This design was run with modified .lib files in place of the original ASAP7 PDK's. Gate delays, capacitances and power were changed (see the excerpt below), so these are not the results of the original ASAP7. The PDK's .lef, .gds and wire RC files are unchanged.

==> config.mk <==
export PLATFORM = asap7
export DESIGN_NAME = register_shift_n
export DESIGN_NICKNAME = d
export VERILOG_FILES = /design/src/rtl/register_shift_pkg.sv /design/src/rtl/shift_step_counter.sv /design/src/rtl/register_shift_n.sv
export SDC_FILE = /design/constraint.sdc
export NUM_CORES = 1
export LEC_CHECK = 0
export BC_NLDM_LIB_FILES = /design/modified/asap7sc7p5t_AO_RVT_FF_nldm_211120.lib /design/modified/asap7sc7p5t_INVBUF_RVT_FF_nldm_220122.lib /design/modified/asap7sc7p5t_OA_RVT_FF_nldm_211120.lib /design/modified/asap7sc7p5t_SIMPLE_RVT_FF_nldm_211120.lib /design/modified/asap7sc7p5t_SEQ_RVT_FF_nldm_220123.lib
export BUFFER_PORTS_ARGS = -buffer_cell BUFx2_ASAP7_75t_R
export CORE_UTILIZATION = 38
export CORNER = BC
export DETAILED_ROUTE_END_ITERATION = 8
export PLACE_DENSITY = 0.66
export SKIP_LAST_GASP = 1
export SYNTH_ARGS = -nofsm -noshare
export SYNTH_HDL_FRONTEND = slang
export SYNTH_HIERARCHICAL = 1
export SYNTH_MINIMUM_KEEP_SIZE = 0
export SYNTH_SLANG_ARGS = --single-unit
export TNS_END_PERCENT = 20
==> constraint.sdc <==
# times in ps, capacitances in fF
create_clock -name clk -period 305 [get_ports clk]
set_input_delay 61 -clock clk [delete_from_list [all_inputs] [get_ports clk]]
set_output_delay 61 -clock clk [all_outputs]
set_load 1 [all_outputs]
==> src/rtl/register_shift_pkg.sv <==
// Shared definitions for the register_shift_n block: operation mode encodings.
package register_shift_pkg;

   typedef enum logic [1:0] {
      MODE_HOLD = 2'b00,
      MODE_LOAD = 2'b01,
      MODE_SRA  = 2'b10,
      MODE_SL   = 2'b11
   } mode_e;

endpackage : register_shift_pkg

==> src/rtl/shift_step_counter.sv <==
// Saturating count of accepted shifts since the last load.
// The done output is a combinational decode of the registered count.
module shift_step_counter #(
   parameter  int unsigned STEPS = 32,
   localparam int unsigned CW    = $clog2(STEPS + 1)
) (
   input  logic          clk,
   input  logic          reset,
   input  logic          clr,
   input  logic          inc,
   output logic [CW-1:0] count,
   output logic          done
);

   logic [CW-1:0] count_q, count_d;

   assign count = count_q;
   assign done  = (count_q == CW'(STEPS));

   // Next count: clear on load, otherwise step until STEPS is reached.
   always_comb begin
      count_d = count_q;
      if (clr) begin
         count_d = '0;
      end else if (inc && !done) begin
         count_d = count_q + CW'(1);
      end
   end

   // Count register.
   always_ff @(posedge clk or negedge reset) begin
      if (!reset) begin
         count_q <= '0;
      end else begin
         count_q <= count_d;
      end
   end

endmodule : shift_step_counter

==> src/rtl/register_shift_n.sv <==
// WIDTH-bit product/remainder register with hold, load, arithmetic shift
// right and shift left, plus a saturating shift-step counter and done flag.
// Build option: define REGISTER_SHIFT_ROTATE_EN to make shift left a rotate
// (fill = old MSB) instead of a logical shift filled from serial_in.
module register_shift_n
   import register_shift_pkg::*;
#(
   parameter  int unsigned WIDTH = 64,
   parameter  int unsigned STEPS = 32,
   localparam int unsigned CW    = $clog2(STEPS + 1)
) (
   input  logic             clk,
   input  logic             reset,
   input  logic [1:0]       mode,
   input  logic [WIDTH-1:0] data_writeReg,
   input  logic             serial_in,
   output logic [WIDTH-1:0] data_readReg,
   output logic             serial_out,
   output logic [CW-1:0]    shift_count,
   output logic             done
);

   logic [WIDTH-1:0] data_q, data_d;
   logic             sout_q, sout_d;
   logic             clr, inc;
   logic             fill;
   mode_e            mode_sel;

   assign mode_sel     = mode_e'(mode);
   assign data_readReg = data_q;
   assign serial_out   = sout_q;

`ifdef REGISTER_SHIFT_ROTATE_EN
   assign fill = data_q[WIDTH-1];
`else
   assign fill = serial_in;
`endif

   // Data path next state; shifts are dropped once done is high.
   always_comb begin
      data_d = data_q;
      sout_d = sout_q;
      clr    = 1'b0;
      inc    = 1'b0;
      case (mode_sel)
         MODE_LOAD: begin
            data_d = data_writeReg;
            sout_d = 1'b0;
            clr    = 1'b1;
         end
         MODE_SRA: begin
            if (!done) begin
               data_d = {data_q[WIDTH-1], data_q[WIDTH-1:1]};
               sout_d = data_q[0];
               inc    = 1'b1;
            end
         end
         MODE_SL: begin
            if (!done) begin
               data_d = {data_q[WIDTH-2:0], fill};
               sout_d = data_q[WIDTH-1];
               inc    = 1'b1;
            end
         end
         default: ;
      endcase
   end

   // Data and serial-out registers.
   always_ff @(posedge clk or negedge reset) begin
      if (!reset) begin
         data_q <= '0;
         sout_q <= 1'b0;
      end else begin
         data_q <= data_d;
         sout_q <= sout_d;
      end
   end

   shift_step_counter #(
      .STEPS (STEPS)
   ) u_counter (
      .clk   (clk),
      .reset (reset),
      .clr   (clr),
      .inc   (inc),
      .count (shift_count),
      .done  (done)
   );

endmodule : register_shift_n

==> asap7_excerpts/config.mk <==
# From asap7/config.mk (excerpt)
# The design's config.mk overrides what is set with ?=.
export DONT_USE_CELLS          = *x1p*_ASAP7* *xp*_ASAP7*
export DONT_USE_CELLS          += SDF* ICG*
export MIN_ROUTING_LAYER       ?= M2
export MIN_CLK_ROUTING_LAYER   ?= M4
export MAX_ROUTING_LAYER       ?= M7
==> asap7_excerpts/tech.lef <==
# From asap7/lef/asap7_tech_1x_201209.lef (excerpt)
LAYER M1
  TYPE ROUTING ;
  DIRECTION VERTICAL ;
  PITCH 0.036 ;
  WIDTH 0.018 ;
END M1
LAYER M2
  TYPE ROUTING ;
  DIRECTION HORIZONTAL ;
  WIDTH 0.018 ;
  PITCH 0.045 0.036 ;
END M2
LAYER M3
  TYPE ROUTING ;
  DIRECTION VERTICAL ;
  PITCH 0.036 ;
  WIDTH 0.018 ;
END M3
LAYER M4
  TYPE ROUTING ;
  DIRECTION HORIZONTAL ;
  PITCH 0.048 ;
  WIDTH 0.024 ;
END M4
LAYER M5
  TYPE ROUTING ;
  DIRECTION VERTICAL ;
  PITCH 0.048 ;
  WIDTH 0.024 ;
END M5
LAYER M6
  TYPE ROUTING ;
  DIRECTION HORIZONTAL ;
  PITCH 0.064 ;
  WIDTH 0.032 ;
END M6
LAYER M7
  TYPE ROUTING ;
  DIRECTION VERTICAL ;
  PITCH 0.064 ;
  WIDTH 0.032 ;
  TYPE ROUTING ;
  DIRECTION VERTICAL ;
END M7
# From asap7/lef/asap7sc7p5t_28_R_1x_220121a.lef (excerpt)
SITE asap7sc7p5t
  CLASS CORE ;
  SIZE 0.054 BY 0.270 ;
END asap7sc7p5t
==> asap7_excerpts/setRC.tcl <==
# From asap7/setRC.tcl (excerpt)
# Resistance in kohm and capacitance in fF, per um of wire. Final timing uses extracted values instead.
set_layer_rc -layer M2 -resistance 4.62311E-02 -capacitance 1.84542E-01
set_layer_rc -layer M3 -resistance 3.63251E-02 -capacitance 1.53955E-01
set_layer_rc -layer M4 -resistance 2.03083E-02 -capacitance 1.89434E-01
set_layer_rc -layer M5 -resistance 1.93005E-02 -capacitance 1.71593E-01
set_layer_rc -layer M6 -resistance 1.18619E-02 -capacitance 1.76146E-01
set_layer_rc -layer M7 -resistance 1.25311E-02 -capacitance 1.47030E-01
set_wire_rc -signal -resistance 3.23151E-02 -capacitance 1.73323E-01
set_wire_rc -clock -resistance 5.13971E-02 -capacitance 1.44549E-01
==> asap7_excerpts/modified/cells.lib <==
/* Modified .lib (not the original ASAP7 values) */
/* Excerpt of the modified library that the flow read. It holds, for a selection of cell families,
   the type with the most instances after synthesis (run 1). It also covers part of the worst setup
   path after synthesis (run 1). Some of that path's arcs have their delay table, with only the
   index points near the path's slews and loads. The other tables are samples, cut to their first
   index points. All files have the units and conditions of the first. Other cells, attributes and
   tables are omitted. */
/* /design/modified/asap7sc7p5t_AO_RVT_FF_nldm_211120.lib (modified) */
library (asap7sc7p5t_AO_RVT_FF_nldm_211120) {
  delay_model : table_lookup;
  capacitive_load_unit (1,ff);
  leakage_power_unit : "1pW";
  time_unit : "1ps";
  voltage_unit : "1V";
  input_threshold_pct_fall : 50;
  input_threshold_pct_rise : 50;
  nom_voltage : 0.77;
  output_threshold_pct_fall : 50;
  output_threshold_pct_rise : 50;
  slew_lower_threshold_pct_fall : 10;
  slew_lower_threshold_pct_rise : 10;
  slew_upper_threshold_pct_fall : 90;
  slew_upper_threshold_pct_rise : 90;
  lu_table_template (delay_template_7x7_x1) {
    variable_1 : input_net_transition;
    variable_2 : total_output_net_capacitance;
  }
  power_lut_template (power_template_7x7_x1) {
    variable_1 : input_transition_time;
    variable_2 : total_output_net_capacitance;
  }
  cell (AO22x1_ASAP7_75t_R) {
    area : 0.13122;
    leakage_power () {
      value : 100.629;
    }
    pin (Y) {
      direction : output;
      function : "(A1 * A2) + (B1 * B2)";
      timing () {
        related_pin : "A1";
        timing_sense : positive_unate;
        timing_type : combinational;
        cell_rise (delay_template_7x7_x1) {
          index_1 ("5, 10");
          index_2 ("0.72, 1.44");
          values ( \
            "10.7362, 12.453", \
            "11.4014, 13.116" \
          );
        }
      }
      internal_power () {
        related_pin : "B2";
        when : "(!A1 * !A2 * B1)";
        rise_power (power_template_7x7_x1) {
          index_1 ("5, 10");
          index_2 ("0.72, 1.44, 2.88");
          values ( \
            "0.0916412, 0.0953883, 0.0994539", \
            "0.0885318, 0.0920605, 0.0961751" \
          );
        }
      }
    }
    pin (A1) {
      direction : input;
      capacitance : 0.37776;
    }
    pin (A2) {
      direction : input;
      capacitance : 0.410495;
    }
    pin (B1) {
      direction : input;
      capacitance : 0.399932;
    }
    pin (B2) {
      direction : input;
      capacitance : 0.424177;
    }
  }
}
/* /design/modified/asap7sc7p5t_INVBUF_RVT_FF_nldm_220122.lib (modified) */
library (asap7sc7p5t_INVBUF_RVT_FF_nldm_211120) {
  lu_table_template (delay_template_7x7_x1) {
    variable_1 : input_net_transition;
    variable_2 : total_output_net_capacitance;
  }
  power_lut_template (power_template_7x7_x1) {
    variable_1 : input_transition_time;
    variable_2 : total_output_net_capacitance;
  }
  cell (BUFx2_ASAP7_75t_R) {
    area : 0.0729;
    leakage_power () {
      value : 169.608;
    }
    pin (Y) {
      direction : output;
      function : "A";
      timing () {
        related_pin : "A";
        timing_sense : positive_unate;
        timing_type : combinational;
        cell_rise (delay_template_7x7_x1) {
          index_1 ("10, 20");
          index_2 ("5.76, 11.52");
          values ( \
            "10.1849, 13.9866", \
            "11.5118, 15.3129" \
          );
        }
      }
    }
    pin (A) {
      direction : input;
      capacitance : 0.571272;
    }
  }
  cell (INVx1_ASAP7_75t_R) {
    area : 0.04374;
    leakage_power () {
      value : 75.9957;
    }
    pin (Y) {
      direction : output;
      function : "!A";
      timing () {
        related_pin : "A";
        timing_sense : negative_unate;
        timing_type : combinational;
        cell_fall (delay_template_7x7_x1) {
          index_1 ("5, 10");
          index_2 ("0.72, 1.44");
          values ( \
            "2.62839, 3.57212", \
            "3.30984, 4.44456" \
          );
        }
      }
      internal_power () {
        related_pin : "A";
        rise_power (power_template_7x7_x1) {
          index_1 ("5, 10");
          index_2 ("0.72, 1.44");
          values ( \
            "0.134258, 0.138273", \
            "0.129267, 0.131684" \
          );
        }
      }
    }
    pin (A) {
      direction : input;
      capacitance : 0.724739;
    }
  }
}
/* /design/modified/asap7sc7p5t_OA_RVT_FF_nldm_211120.lib (modified) */
library (asap7sc7p5t_OA_RVT_FF_nldm_211120) {
  lu_table_template (delay_template_7x7_x1) {
    variable_1 : input_net_transition;
    variable_2 : total_output_net_capacitance;
  }
  cell (OAI21x1_ASAP7_75t_R) {
    area : 0.11664;
    leakage_power () {
      value : 170.329;
    }
    pin (Y) {
      direction : output;
      function : "(!A1 * !A2) + (!B)";
      timing () {
        related_pin : "A1";
        timing_sense : negative_unate;
        timing_type : combinational;
        cell_rise (delay_template_7x7_x1) {
          index_1 ("5, 10");
          index_2 ("0.72, 1.44, 2.88");
          values ( \
            "6.86169, 8.58604, 11.9223", \
            "8.21657, 9.91386, 13.2603" \
          );
        }
      }
    }
    pin (A1) {
      direction : input;
      capacitance : 0.9418;
    }
    pin (A2) {
      direction : input;
      capacitance : 0.819979;
    }
    pin (B) {
      direction : input;
      capacitance : 1.04796;
    }
  }
}
/* /design/modified/asap7sc7p5t_SIMPLE_RVT_FF_nldm_211120.lib (modified) */
library (asap7sc7p5t_SIMPLE_RVT_FF_nldm_250407) {
  lu_table_template (delay_template_7x7) {
    variable_1 : input_net_transition;
    variable_2 : total_output_net_capacitance;
  }
  cell (AND2x2_ASAP7_75t_R) {
    area : 0.08748;
    pin (Y) {
      direction : output;
      function : "(A * B)";
      timing () {
        related_pin : "A";
        timing_sense : positive_unate;
        timing_type : combinational;
        cell_rise (delay_template_7x7) {
          index_1 ("5, 10");
          index_2 ("1.44, 2.88, 5.76");
          values ( \
            "9.82207, 11.5039, 14.4051", \
            "10.4777, 12.1579, 15.0552" \
          );
        }
      }
    }
    pin (A) {
      direction : input;
      capacitance : 0.412835;
    }
    pin (B) {
      direction : input;
      capacitance : 0.421218;
    }
  }
  cell (AND2x4_ASAP7_75t_R) {
    area : 0.1458;
    pin (Y) {
      direction : output;
      function : "(A * B)";
      timing () {
        related_pin : "B";
        timing_sense : positive_unate;
        timing_type : combinational;
        cell_rise (delay_template_7x7) {
          index_1 ("5, 10");
          index_2 ("2.88, 5.76, 11.52");
          values ( \
            "9.41296, 11.0853, 13.9768", \
            "10.3892, 12.0589, 14.9504" \
          );
        }
      }
    }
    pin (A) {
      direction : input;
      capacitance : 0.823652;
    }
    pin (B) {
      direction : input;
      capacitance : 0.793729;
    }
  }
  cell (AND3x1_ASAP7_75t_R) {
    area : 0.08748;
    cell_leakage_power : 177.971;
    leakage_power () {
      value : 177.971;
    }
    pin (Y) {
      direction : output;
      function : "(A * B * C)";
    }
    pin (A) {
      direction : input;
      capacitance : 0.476925;
    }
    pin (B) {
      direction : input;
      capacitance : 0.447086;
    }
    pin (C) {
      direction : input;
      capacitance : 0.471154;
    }
  }
  cell (NAND2x2_ASAP7_75t_R) {
    area : 0.1458;
    cell_leakage_power : 404.55;
    leakage_power () {
      value : 404.55;
    }
    pin (Y) {
      direction : output;
      function : "(!A) + (!B)";
      timing () {
        related_pin : "A";
        timing_sense : negative_unate;
        timing_type : combinational;
        cell_rise (delay_template_7x7) {
          index_1 ("5, 10, 20");
          index_2 ("1.44, 2.88");
          values ( \
            "6.62392, 8.35909", \
            "8.03981, 9.78551", \
            "10.5137, 12.6032" \
          );
        }
      }
    }
    pin (A) {
      direction : input;
      capacitance : 2.26702;
    }
    pin (B) {
      direction : input;
      capacitance : 2.3995;
    }
  }
  cell (NOR2x1_ASAP7_75t_R) {
    area : 0.08748;
    cell_leakage_power : 117.435;
    leakage_power () {
      value : 117.435;
    }
    pin (Y) {
      direction : output;
      function : "(!A * !B)";
      timing () {
        related_pin : "A";
        timing_sense : negative_unate;
        timing_type : combinational;
        cell_rise (delay_template_7x7) {
          index_1 ("5, 10");
          index_2 ("0.72, 1.44");
          values ( \
            "4.46188, 5.70414", \
            "5.26333, 6.54524" \
          );
        }
      }
    }
    pin (A) {
      direction : input;
      capacitance : 0.784397;
    }
    pin (B) {
      direction : input;
      capacitance : 0.795017;
    }
  }
  cell (OR3x1_ASAP7_75t_R) {
    area : 0.08748;
    cell_leakage_power : 163.087;
    leakage_power () {
      value : 163.087;
    }
    pin (Y) {
      direction : output;
      function : "(A) + (B) + (C)";
    }
    pin (A) {
      direction : input;
      capacitance : 0.516419;
    }
    pin (B) {
      direction : input;
      capacitance : 0.484418;
    }
    pin (C) {
      direction : input;
      capacitance : 0.510552;
    }
  }
  cell (OR5x1_ASAP7_75t_R) {
    area : 0.11664;
    pin (Y) {
      direction : output;
      function : "(A) + (B) + (C) + (D) + (E)";
      timing () {
        related_pin : "D";
        timing_sense : positive_unate;
        timing_type : combinational;
        cell_fall (delay_template_7x7) {
          index_1 ("5, 10");
          index_2 ("0.72, 1.44, 2.88");
          values ( \
            "26.9834, 29.7455, 34.2321", \
            "27.7955, 30.5591, 35.0342" \
          );
        }
      }
    }
    pin (A) {
      direction : input;
      capacitance : 0.448199;
    }
    pin (B) {
      direction : input;
      capacitance : 0.412758;
    }
    pin (C) {
      direction : input;
      capacitance : 0.411174;
    }
    pin (D) {
      direction : input;
      capacitance : 0.411495;
    }
    pin (E) {
      direction : input;
      capacitance : 0.443703;
    }
  }
  cell (TIEHIx1_ASAP7_75t_R) {
    area : 0.04374;
    cell_leakage_power : 1.78158;
    leakage_power () {
      value : 1.78158;
    }
    pin (H) {
      direction : output;
      function : "1";
    }
  }
  cell (XNOR2x2_ASAP7_75t_R) {
    area : 0.16038;
    cell_leakage_power : 412.155;
    leakage_power () {
      value : 412.155;
    }
    pin (Y) {
      direction : output;
      function : "(A * B) + (!A * !B)";
      timing () {
        related_pin : "B";
        timing_sense : non_unate;
        timing_type : combinational;
        cell_rise (delay_template_7x7) {
          index_1 ("10, 20");
          index_2 ("1.44, 2.88, 5.76");
          values ( \
            "10.6565, 11.7669, 13.7597", \
            "11.9473, 13.057, 15.0513" \
          );
        }
      }
    }
    pin (A) {
      direction : input;
      capacitance : 0.81168;
    }
    pin (B) {
      direction : input;
      capacitance : 0.760755;
    }
  }
}
/* /design/modified/asap7sc7p5t_SEQ_RVT_FF_nldm_220123.lib (modified) */
library (asap7sc7p5t_SEQ_RVT_FF_nldm_220123) {
  lu_table_template (delay_template_7x7) {
    variable_1 : input_net_transition;
    variable_2 : total_output_net_capacitance;
  }
  power_lut_template (passive_power_template_7x1) {
    variable_1 : input_transition_time;
  }
  cell (DFFASRHQNx1_ASAP7_75t_R) {
    area : 0.37908;
    leakage_power () {
      value : 245.966;
    }
    pin (QN) {
      direction : output;
      function : "IQN";
      timing () {
        related_pin : "CLK";
        timing_sense : non_unate;
        timing_type : rising_edge;
        cell_rise (delay_template_7x7) {
          index_1 ("5, 10");
          index_2 ("0.72, 1.44, 2.88");
          values ( \
            "24.7524, 27.1188, 31.0246", \
            "25.7675, 28.1407, 32.0484" \
          );
        }
      }
    }
    pin (CLK) {
      direction : input;
      capacitance : 0.4629;
      internal_power () {
        when : "(!D * !RESETN * !SETN * !QN)";
        rise_power (passive_power_template_7x1) {
          index_1 ("5, 10");
          values ( \
            "0.210735, 0.207686" \
          );
        }
      }
    }
    pin (D) {
      direction : input;
      capacitance : 0.573555;
    }
    pin (RESETN) {
      direction : input;
      capacitance : 0.738676;
    }
    pin (SETN) {
      direction : input;
      capacitance : 1.0713;
    }
    ff (IQN,IQNN) {
      clear : "!SETN";
      clocked_on : "CLK";
      next_state : "!D";
      preset : "!RESETN";
    }
  }
}
The following results are with the modified .lib, not the original.
Word level (Yosys, flattened, before mapping):

Index checks and enable logic that the tools add are counted.

* add/subtract/negate cells: 1
* equal/unequal tests: 6
* multiplexer cells: 11
* bitwise operators: 1
* reduce and logical (&&, ||, !) cells: 8

Operator list (number)
* $pmux W64 S3: 1
* $mux W64: 1
* $mux W63: 1
* $mux W6: 2
* $add A6 B1 Y6 const B: 1
* $eq A6 B6 Y1 const B: 1
* $reduce_and A3 Y1: 2
* $mux W1: 5
* $eq A2 B2 Y1 const B: 2
* $ne A2 B2 Y1 const B: 2
* $reduce_bool A2 Y1: 2
* $pmux W1 S3: 1
* $reduce_bool A3 Y1: 1
* $eq A2 B1 Y1 const B: 1
* $reduce_or A2 Y1: 1
* $logic_and A1 B1 Y1: 1
* $logic_not A1 Y1: 1
* $not A1 Y1: 1

* flip-flop bits (word level): 71
* bits of input ports: 69
* output and inout port bits: 72
* word-level logic and storage cells: 31

Logic depth before layout (Yosys ltp):

Gate-level depths: netlist (run 1).

* depth in word-level cells: 6
* depth in mapped cells: 10
* mapped depth without buffers: 8

Cells and area by module:

Netlist (run 1), hierarchy kept.

Modules (own cells, without submodules)
* register_shift_n: instances 1, cells an instance 436, area each 57.533 um^2, seq. area each 24.640 um^2
* shift_step_counter: instances 1, cells an instance 35, area each 4.782 um^2, seq. area each 2.274 um^2

Worst setup path before layout (run 1):

No wires, ideal clock.

* path kind: input -> register
* from: input mode[1]
* to: register u_counter.count_q[5], in the netlist u_counter/count[5]
* setup time: 9.6 ps
* arrival time: 136.6 ps
* data required time: 295.4 ps
* path slack: 158.7 ps
* stages: 6
* path buffers: 1
* path through: AND2x2 > BUFx2 > INVx1 > OR5x1 > XNOR2x2 > AND2x4

* word-level cells in the longest chain between the ends: 5
* elaborated cells between the ends (all ways): 9
* classes of those cells: eq/ne: 3; mux: 3; reduce/logical: 3

RTL lines
* start: declaration: RTL line register_shift_n.sv:14 `input logic [1:0] mode,`
* $eq A2 B2 Y1: RTL line register_shift_n.sv:45 `case (mode_sel)`
* $reduce_or A2 Y1 (no line) *
* $mux W1 *
* net inc: RTL line register_shift_n.sv:25 `logic clr, inc;`
* $logic_and A1 B1 Y1 *: RTL line shift_step_counter.sv:25 `end else if (inc && !done) begin`
* $reduce_bool A2 Y1 (no line) *
* end signal: assignment: RTL line shift_step_counter.sv:35 `count_q <= count_d;`
* end: declaration: RTL line shift_step_counter.sv:15 `logic [CW-1:0] count_q, count_d;`

Mark *: on every way through the listed nets, which the timed path passes. The rest lies on a longest branch.
A chain may end at the register's enable or synchronous reset.

Worst setup path in the final report (run 1):

* from: register u_counter.count_q[0], in the netlist u_counter/count[0]
* to: register data_q[1], in the netlist data_readReg[1]

* word-level cells in the longest chain between the ends: 3
* elaborated cells between the ends (all ways): 4
* classes of those cells: eq/ne: 3; reduce/logical: 1

RTL lines
* $eq A6 B6 Y1 *: RTL line shift_step_counter.sv:18 `assign done = (count_q == CW'(STEPS));`
* $ne A2 B2 Y1 (no line)
* $reduce_and A3 Y1 (no line) *
* end signal: assignment: RTL line register_shift_n.sv:75 `data_q <= data_d;`
* end: declaration: RTL line register_shift_n.sv:23 `logic [WIDTH-1:0] data_q, data_d;`

Every way passes the cells marked *; elsewhere a longest branch is shown, timed or not.

Cells and area after synthesis (run 1), for the excerpt's cell types:

Cells by type
* INVx1: number 137, area of all instances 5.992 um^2
* DFFASRHQNx1: number 71, area of all instances 26.915 um^2
* AO22x1: number 63, area of all instances 8.267 um^2
* BUFx2: number 34, area of all instances 2.479 um^2
* AND3x1: number 4, area of all instances 0.350 um^2
* XNOR2x2: number 3, area of all instances 0.481 um^2
* AND2x2: number 3, area of all instances 0.262 um^2
* OR3x1: number 3, area of all instances 0.262 um^2
* OAI21x1: number 2, area of all instances 0.233 um^2
* NOR2x1: number 2, area of all instances 0.175 um^2
* TIEHIx1: number 2, area of all instances 0.087 um^2
* AND2x4: number 1, area of all instances 0.146 um^2
* NAND2x2: number 1, area of all instances 0.146 um^2
* OR5x1: number 1, area of all instances 0.117 um^2
* other types (10): number 144, area of all instances 16.402 um^2
* total: number 471, area of all instances 62.315 um^2

Worst setup path after synthesis (run 1), arc by arc:

No wires, ideal clock.

* path kind: input -> register
* arrival at the input port: 61.0 ps

Arcs
* AND2x2: pins A->Y, edge in and out rise->rise, input transition 0.0 ps, fanout 10, load capacitance 5.71 fF, cell delay 13.7 ps
* BUFx2: pins A->Y, edge in and out rise->rise, input transition 13.9 ps, fanout 13, load capacitance 5.86 fF, cell delay 10.8 ps
* INVx1: pins A->Y, edge in and out rise->fall, input transition 10.0 ps, fanout 3, load capacitance 1.41 fF, cell delay 4.4 ps
* OR5x1: pins D->Y, edge in and out fall->fall, input transition 5.3 ps, fanout 2, load capacitance 1.13 fF, cell delay 28.6 ps
* XNOR2x2: pins B->Y, edge in and out fall->rise, input transition 11.8 ps, fanout 1, load capacitance 0.79 fF, cell delay 10.4 ps
* AND2x4: pins B->Y, edge in and out rise->rise, input transition 3.5 ps, fanout 1, load capacitance 0.57 fF, cell delay 7.8 ps

* arrival time: 136.6 ps
* data required time: 295.4 ps
* path slack: 158.7 ps

The following results are with the modified .lib, not the original.
==> results by group, run 1 <==
Pwr
  • Power per unit of standard cell area: ~9100 nW/um2
  • Worst IR Drop VDD: roughly 2.4 mV
  • Design Power: 0.703 mW
  • Total leakage power: 56.1 nW

Timing
  • Setup_tns: 0 ps
  • Final count of negative-setup-slack endpoints: 0
  • Worst-margin pin slew: ~140 ps
  • Clock skew after layout: roughly 1.6 ps
  • Relative slew slack: 56.0%
  • Count of pins over their slew limit: 0
  • Post-layout min period: about 180 ps
  • Hold Violations, Final: 0
  • FMAX: between 5000 and 6000 MHz
  • RSZ-0062 raised after global routing: false
  • Tcrit/Tclk final: around 58%

Finish
  • Layout cell share with drive strength beyond 1: around a quarter
  • Nets: ~720
  • Syn-to-layout area delta: 23.8%
  • Fin area: roughly 77 um2
  • # fillers: between 900 and 1k
  • Diodes inserted: 0

Clocking
  • Worst-skew pair later-pin latency: 22 ps
  • Clock tree sinks: 71
  • Max Root-Sink Buffers: 2
  • TritonCTS buffer count: 9
  • Clock tree from TritonCTS: done
  • Post-CTS setup repair buffer count: 0
  • Htree depth: 3
  • Register clock-pin slew on the reported worst setup and hold paths: ~8 ps
  • Total of hold buffers inserted after clock tree synthesis: 0
  • # resized after CTS: 0
  • Buffer cell driving the clock tree root: BUFx4

Route
  • Antenna violation net count after detailed routing: 0
  • Vias per cell: between 6 and 7
  • Via count of the routed design: 5243
  • Average wire per standard cell: around 2 um
  • Violation count after the first detailed-routing iteration: approximately 130
  • Total Routed Length: 1470 um
  • Count of unresolved DRC violations after routing: 0
  • Number of iterations in the first detailed-routing pass: 4

Placed design
  • HPWL after detailed placement: between 900 and 1000 um
  • Placed inst area: 75.7 um2
  • Port buffer count: 140
  • Final RePlAce weighted congestion: 0.555

Global routing
  • Remaining Overflow, GRT: 0
  • All-layer global routing usage: under 10%
  • M3 track demand over resource in global routing: between 10% and 20%
  • Maximum number of pins on one net before global-route repair: 130
  • Grt peak-use layer: M2
  • First-pass GRT wire length: 2330 um
  • GR M2 Demand/Resource: between 15 and 20%
  • Vias in the first global route: just over 5k
  • Global-route track usage on M4: ~2.6%

Synthesis
  • Leading cell type by number of instances after synthesis: INVx1
  • Yosys warns: 33
  • Post-synthesis cell count: 471
  • Register area share after synthesis: 43.2%
  • Post-Syn Area: approximately 62 um2
  • Async SR Flop Fraction: 100%
  • Cell variety after synth: 24
  • Share of the synthesized area in the top cell type: 43.2%
  • Top post-synthesis cells by area: DFFASRHQNx1, AO22x1, AO32x1
  • Ys flop type: DFFASRHQNx1
  • Average cell area after synthesis: around 0.13 um2
  • Largest area contributor in the netlist: DFFASRHQNx1
  • Count of state elements after synthesis: slightly above 70
  • Most numerous cell types in the synthesized netlist: INVx1, DFFASRHQNx1, AO22x1, AO32x1, AOI21x1

Die
  • DIE AREA: 219 um2
  • Initial Utilization: about 39%
  • Core area: around 160 um2
  • Die W: 14.8 um
  • Number of ports placed on the die boundary: 141
  • Chip Height: 14.8 um
  • Number of placement rows: 47

Worst setup path
  • Kind of capture point of the worst setup path: flop
  • Worst EP arrival: 188 ps
  • Max Fanout on Critical Path: 129
  • Worst setup path category: reg -> reg
  • Required @ worst endpoint: about 320 ps
  • Critical path launch point type: flop

Hold path
  • Tightest Hold Check Type: reg -> reg

Run status
  • Outcome: complete, no violations

Job
  • Number of max-cap violations: 0
[cells by family (layout without fill, tap and decap cells)]
logic type                count (synthesis)  in the layout  share of synthesized area [%]
other                                     2             71                          0.140
AOI/OAI and AO/OA                       196            196                           38.1
xor gates and xnor gates                  3              3                          0.772
DFF                                      71             71                           43.2
and+or+nand+nor                          20             20                           3.11
buffers and inverters                   179            299                           14.7
[final cells by class]
| cell class | instances | area (um2) | area share (%) |
|---|---|---|---|
| Tie cell | 71 | 3.11 | 4.02 |
| Tap cell | 94 | 2.74 | 3.55 |
| Inverter | 138 | 6.05 | 7.84 |
| Clock inverter | 4 | 0.248 | 0.321 |
| Sequential cell | 71 | 26.9 | 34.9 |
| Multi-Input combinational cell | 219 | 26.2 | 33.9 |
| Clock buffer | 12 | 1.24 | 1.61 |
| Timing Repair Buffer | 145 | 10.7 | 13.9 |
[state kept, by name (all words and copies together), names as in the netlist]
signal,count
data_readReg,64
serial_out,1
u_counter/count,6
[routing by layer]
| metal | vias to the layer above | wire length, um | share of wire (%) |
|---|---|---|---|
| M2 | 2829 | 511 | 35 |
| M4 | 93 | 165 | 11 |
| M1 | 1935 | - | - |
| M5 | 0 | 79 | 5.4 |
| M7 | - | 0 | 0 |
| M3 | 386 | 709 | 48 |
| M6 | 0 | 0 | 0 |
[worst paths after layout]
check	depth (start not counted)	from	end	slack [ps]
max	7	u_counter/count[0]$_DFFE_PN0P_	data_readReg[1]$_DFFE_PN0P_	129
min	2	serial_out$_DFFE_PN0P_	serial_out$_DFFE_PN0P_	31
max reg2reg	7	u_counter/count[0]$_DFFE_PN0P_	data_readReg[1]$_DFFE_PN0P_	129
min in group asynchronous	1	reset	data_readReg[6]$_DFFE_PN0P_	55
max in group asynchronous	1	reset	u_counter/count[2]$_DFFE_PN0P_	218
min reg2reg	2	serial_out$_DFFE_PN0P_	serial_out$_DFFE_PN0P_	31
[critical path, cell delays in order (launching register included)]
cell	delay, ps
DFFASRHQNx1	32
AND4x1	15
AND3x1	23
INVx1	5
AND2x2	11
BUFx6f	11
AO32x1	28
AOI21x1	6
[cells in the final DEF (no fill, tap or decap), types with 2 or more instances in the layout]
cell type / instances
BUFx2: 142
INVx1: 137
DFFASRHQNx1: 71
TIEHIx1: 71
AO22x1: 63
AO32x1: 63
AOI21x1: 63
BUFx4: 9
AND3x1: 4
AO21x1: 4
INVx2: 4
BUFx3: 4
AND2x2: 3
OR3x1: 3
XNOR2x2: 3
OAI21x1: 2
NOR2x1: 2
AND4x1: 2
[metrics by stage]
step	hold slack [ps]	util, %	setup slack (ps)	instances
3_5_place_dp	30.4	46.8	113	738
2_1_floorplan	28.1	-	159	540
5_1_grt	32.1	47.7	127	754
4_1_cts	30.5	47.7	136	754
6_report	30.7	47.7	129	754
3_3_place_gp	30.2	46.8	115	738
[report_power, final]
| group | internal, mW | total, mW | leakage [nW] | switching (mW) |
|---|---|---|---|---|
| Sequential | 0.232 | 0.278 | 11.2 | 0.0459 |
| Combinational | 0.0981 | 0.227 | 42.7 | 0.129 |
| Clock | 0.0815 | 0.198 | 2.14 | 0.116 |
(Power assumes the default switching activity.)
==> run 2: changes to the inputs <==
- PLACE_DENSITY: 0.66 -> 0.69
- clock period: 305 -> 150 ps (I/O delays scaled with it)
The following results are with the modified .lib, not the original.
==> run 2 against run 1 <==
Net effect: hold slack worse by 17 ps; wire length is 0.61% higher; sequential share of layout area is 0.32 points lower; non-clock buffer count is 5 higher; critical path depth stayed put; the run now ends with negative setup slack unresolved; clock power is 110% higher; register-to-register slack worse by 160 ps; clock skew is 0.12 ps lower; flip-flop and latch count stayed put.
==> results by group, run 2 (synthesis gave the netlist of run 1 again) <==
Route
  • Average wire per standard cell: ~2 um
  • Detailed-routed wire length on M3: slightly above 700 um
  • M4 WL post-DR: 196 um
  • Vias per cell: 6.94
  • Total Routed Length: 1480 um
  • M2 routed wirelength after detailed routing: between 400 and 500 um
  • Violation count after the first detailed-routing iteration: about 150
  • Count of unresolved DRC violations after routing: 0
  • Via count of the routed design: roughly 5.3k
  • Number of iterations in the first detailed-routing pass: 4
  • Antenna violation net count after detailed routing: 0

Global routing
  • First-pass GRT wire length: 2340 um
  • Vias in the first global route: between 5k and 6k
  • All-layer global routing usage: just over 8%
  • Remaining Overflow, GRT: 0
  • Maximum number of pins on one net before global-route repair: around 100

Timing
  • Count of pins over their slew limit: 0
  • Worst hold slack after final layout: roughly 14 ps
  • Hold Violations, Final: 0
  • FMAX: ~5600 MHz
  • Worst-margin pin slew: 155 ps
  • Relative slew slack: 51.7%
  • Post-layout min period: roughly 180 ps
  • Clock skew after layout: 1.48 ps
  • Final count of negative-setup-slack endpoints: 36
  • Setup_tns: -725 ps
  • Post-route worst setup slack: -29.0 ps
  • Tcrit/Tclk final: 119%

Pwr
  • Design Power: roughly 1.5 mW
  • Power per unit of standard cell area: ~19000 nW/um2
  • Total leakage power: roughly 57 nW
  • Worst IR Drop VDD: 4.15 mV

Clocking
  • Clock tree sinks: 71
  • Buffer cell driving the clock tree root: BUFx4
  • Total of hold buffers inserted after clock tree synthesis: 0
  • Max Root-Sink Buffers: 2
  • Worst-skew pair later-pin latency: roughly 22 ps
  • Clock tree from TritonCTS: done
  • TritonCTS buffer count: 9
  • Htree depth: 3
  • Register clock-pin slew on the reported worst setup and hold paths: 9 ps

Placed design
  • Port buffer count: 140
  • Number of placed cells counting well taps: 743
  • Placed inst area: around 76 um2
  • Final RePlAce weighted congestion: 0.551
  • Setup slack after placement: 21.0 ps
  • HPWL after detailed placement: 1020 um

Worst setup path
  • Kind of capture point of the worst setup path: flop
  • Max Fanout on Critical Path: roughly 100
  • Worst EP arrival: between 150 and 200 ps
  • Required @ worst endpoint: about 160 ps
  • Depth of the most critical reg-to-reg path: 7
  • CP startpoint: u_counter/count[0]$_DFFE_PN0P_
  • Critical R2R Launch: u_counter/count[0]$_DFFE_PN0P_
  • Critical path launch point type: flop
  • Worst setup path category: reg -> reg
  • Endpoint of the most critical register-to-register path: data_readReg[37]$_DFFE_PN0P_
  • Reg2Reg Setup Slack: -29 ps

Finish
  • Nets: between 700 and 800
  • Syn-to-layout area delta: 25.0%
  • Final core utilization: just under 50%
  • Total area of multi-input combinational cells: ~26 um2
  • Diodes inserted: 0
  • Post-route non-filler standard cell count: about 760
  • Layout cell share with drive strength beyond 1: 27.8%
  • Leading cell types in the layout, fill and taps excluded: BUFx2, INVx1, DFFASRHQNx1, TIEHIx1
  • Number of flip-flops under the largest register name: 64
  • # fillers: about 900
  • Commonest non-fill, non-tap cell in the layout: BUFx2
  • Fin area: around 80 um2
  • Sequential cell area in the final layout: about 27 um2

Die
  • Number of ports placed on the die boundary: around 140
  • DIE AREA: 219 um2
  • Core area: ~160 um2
  • Initial Utilization: between 30% and 40%
  • Number of placement rows: 47
  • Die W: ~15 um
  • Chip Height: roughly 15 um

Run status
  • Violations in the final reports: negative setup slack
  • Outcome: finished, violations left

Job
  • Number of max-cap violations: 0

Hold path
  • Tightest Hold Check Type: in -> async
-- run 2: layout make-up --
type                       instances  area share, %
clock inverter                     5          0.449
timing repair buffer             150           14.5
inverter                         138           7.77
sequential                        71           34.6
multi-input combinational        219           33.8
clock buffer                      11           1.50
tap                               94           3.52
tie                               71           3.99
-- run 2: timing repair --
action,4_1_cts,5_1_grt
resized for setup,0,9
endpoints found under the setup margin,0,34
setup buffers,0,0
-- run 2: worst max-delay path, cell delays in order (launching register included) --
cell	delay, ps
DFFASRHQNx1	32
AND4x1	15
AND3x1	13
INVx1	4
AND2x2	11
BUFx6f	9
AO22x1	31
AOI21x1	6
-- run 2: per-layer routing --
layer / share of wire, % / GRT usage, %
M6: 0 / 0
M3: 48 / 16.2
M4: 13 / 3.56
M2: 34 / 17.5
M7: 0 / 0
M5: 5.2 / 3.31
-- run 2: worst max-delay path by stage --
stage | to
finish | data_readReg[37]$_DFFE_PN0P_
detailed placement | u_counter/count[5]$_DFFE_PN0P_
global placement | data_readReg[55]$_DFFE_PN0P_
CTS | u_counter/count[5]$_DFFE_PN0P_
floorplan | u_counter/count[5]$_DFFE_PN0P_
global route | data_readReg[37]$_DFFE_PN0P_
-- run 2: where the power goes --
group / total, mW / leakage [nW] / switching, mW / internal (mW)
combinational: 0.471 / 44.0 / 0.265 / 0.206
clock: 0.418 / 2.25 / 0.254 / 0.164
sequential: 0.565 / 11.2 / 0.0938 / 0.471
total: 1.45 / 57.5 / 0.613 / 0.841
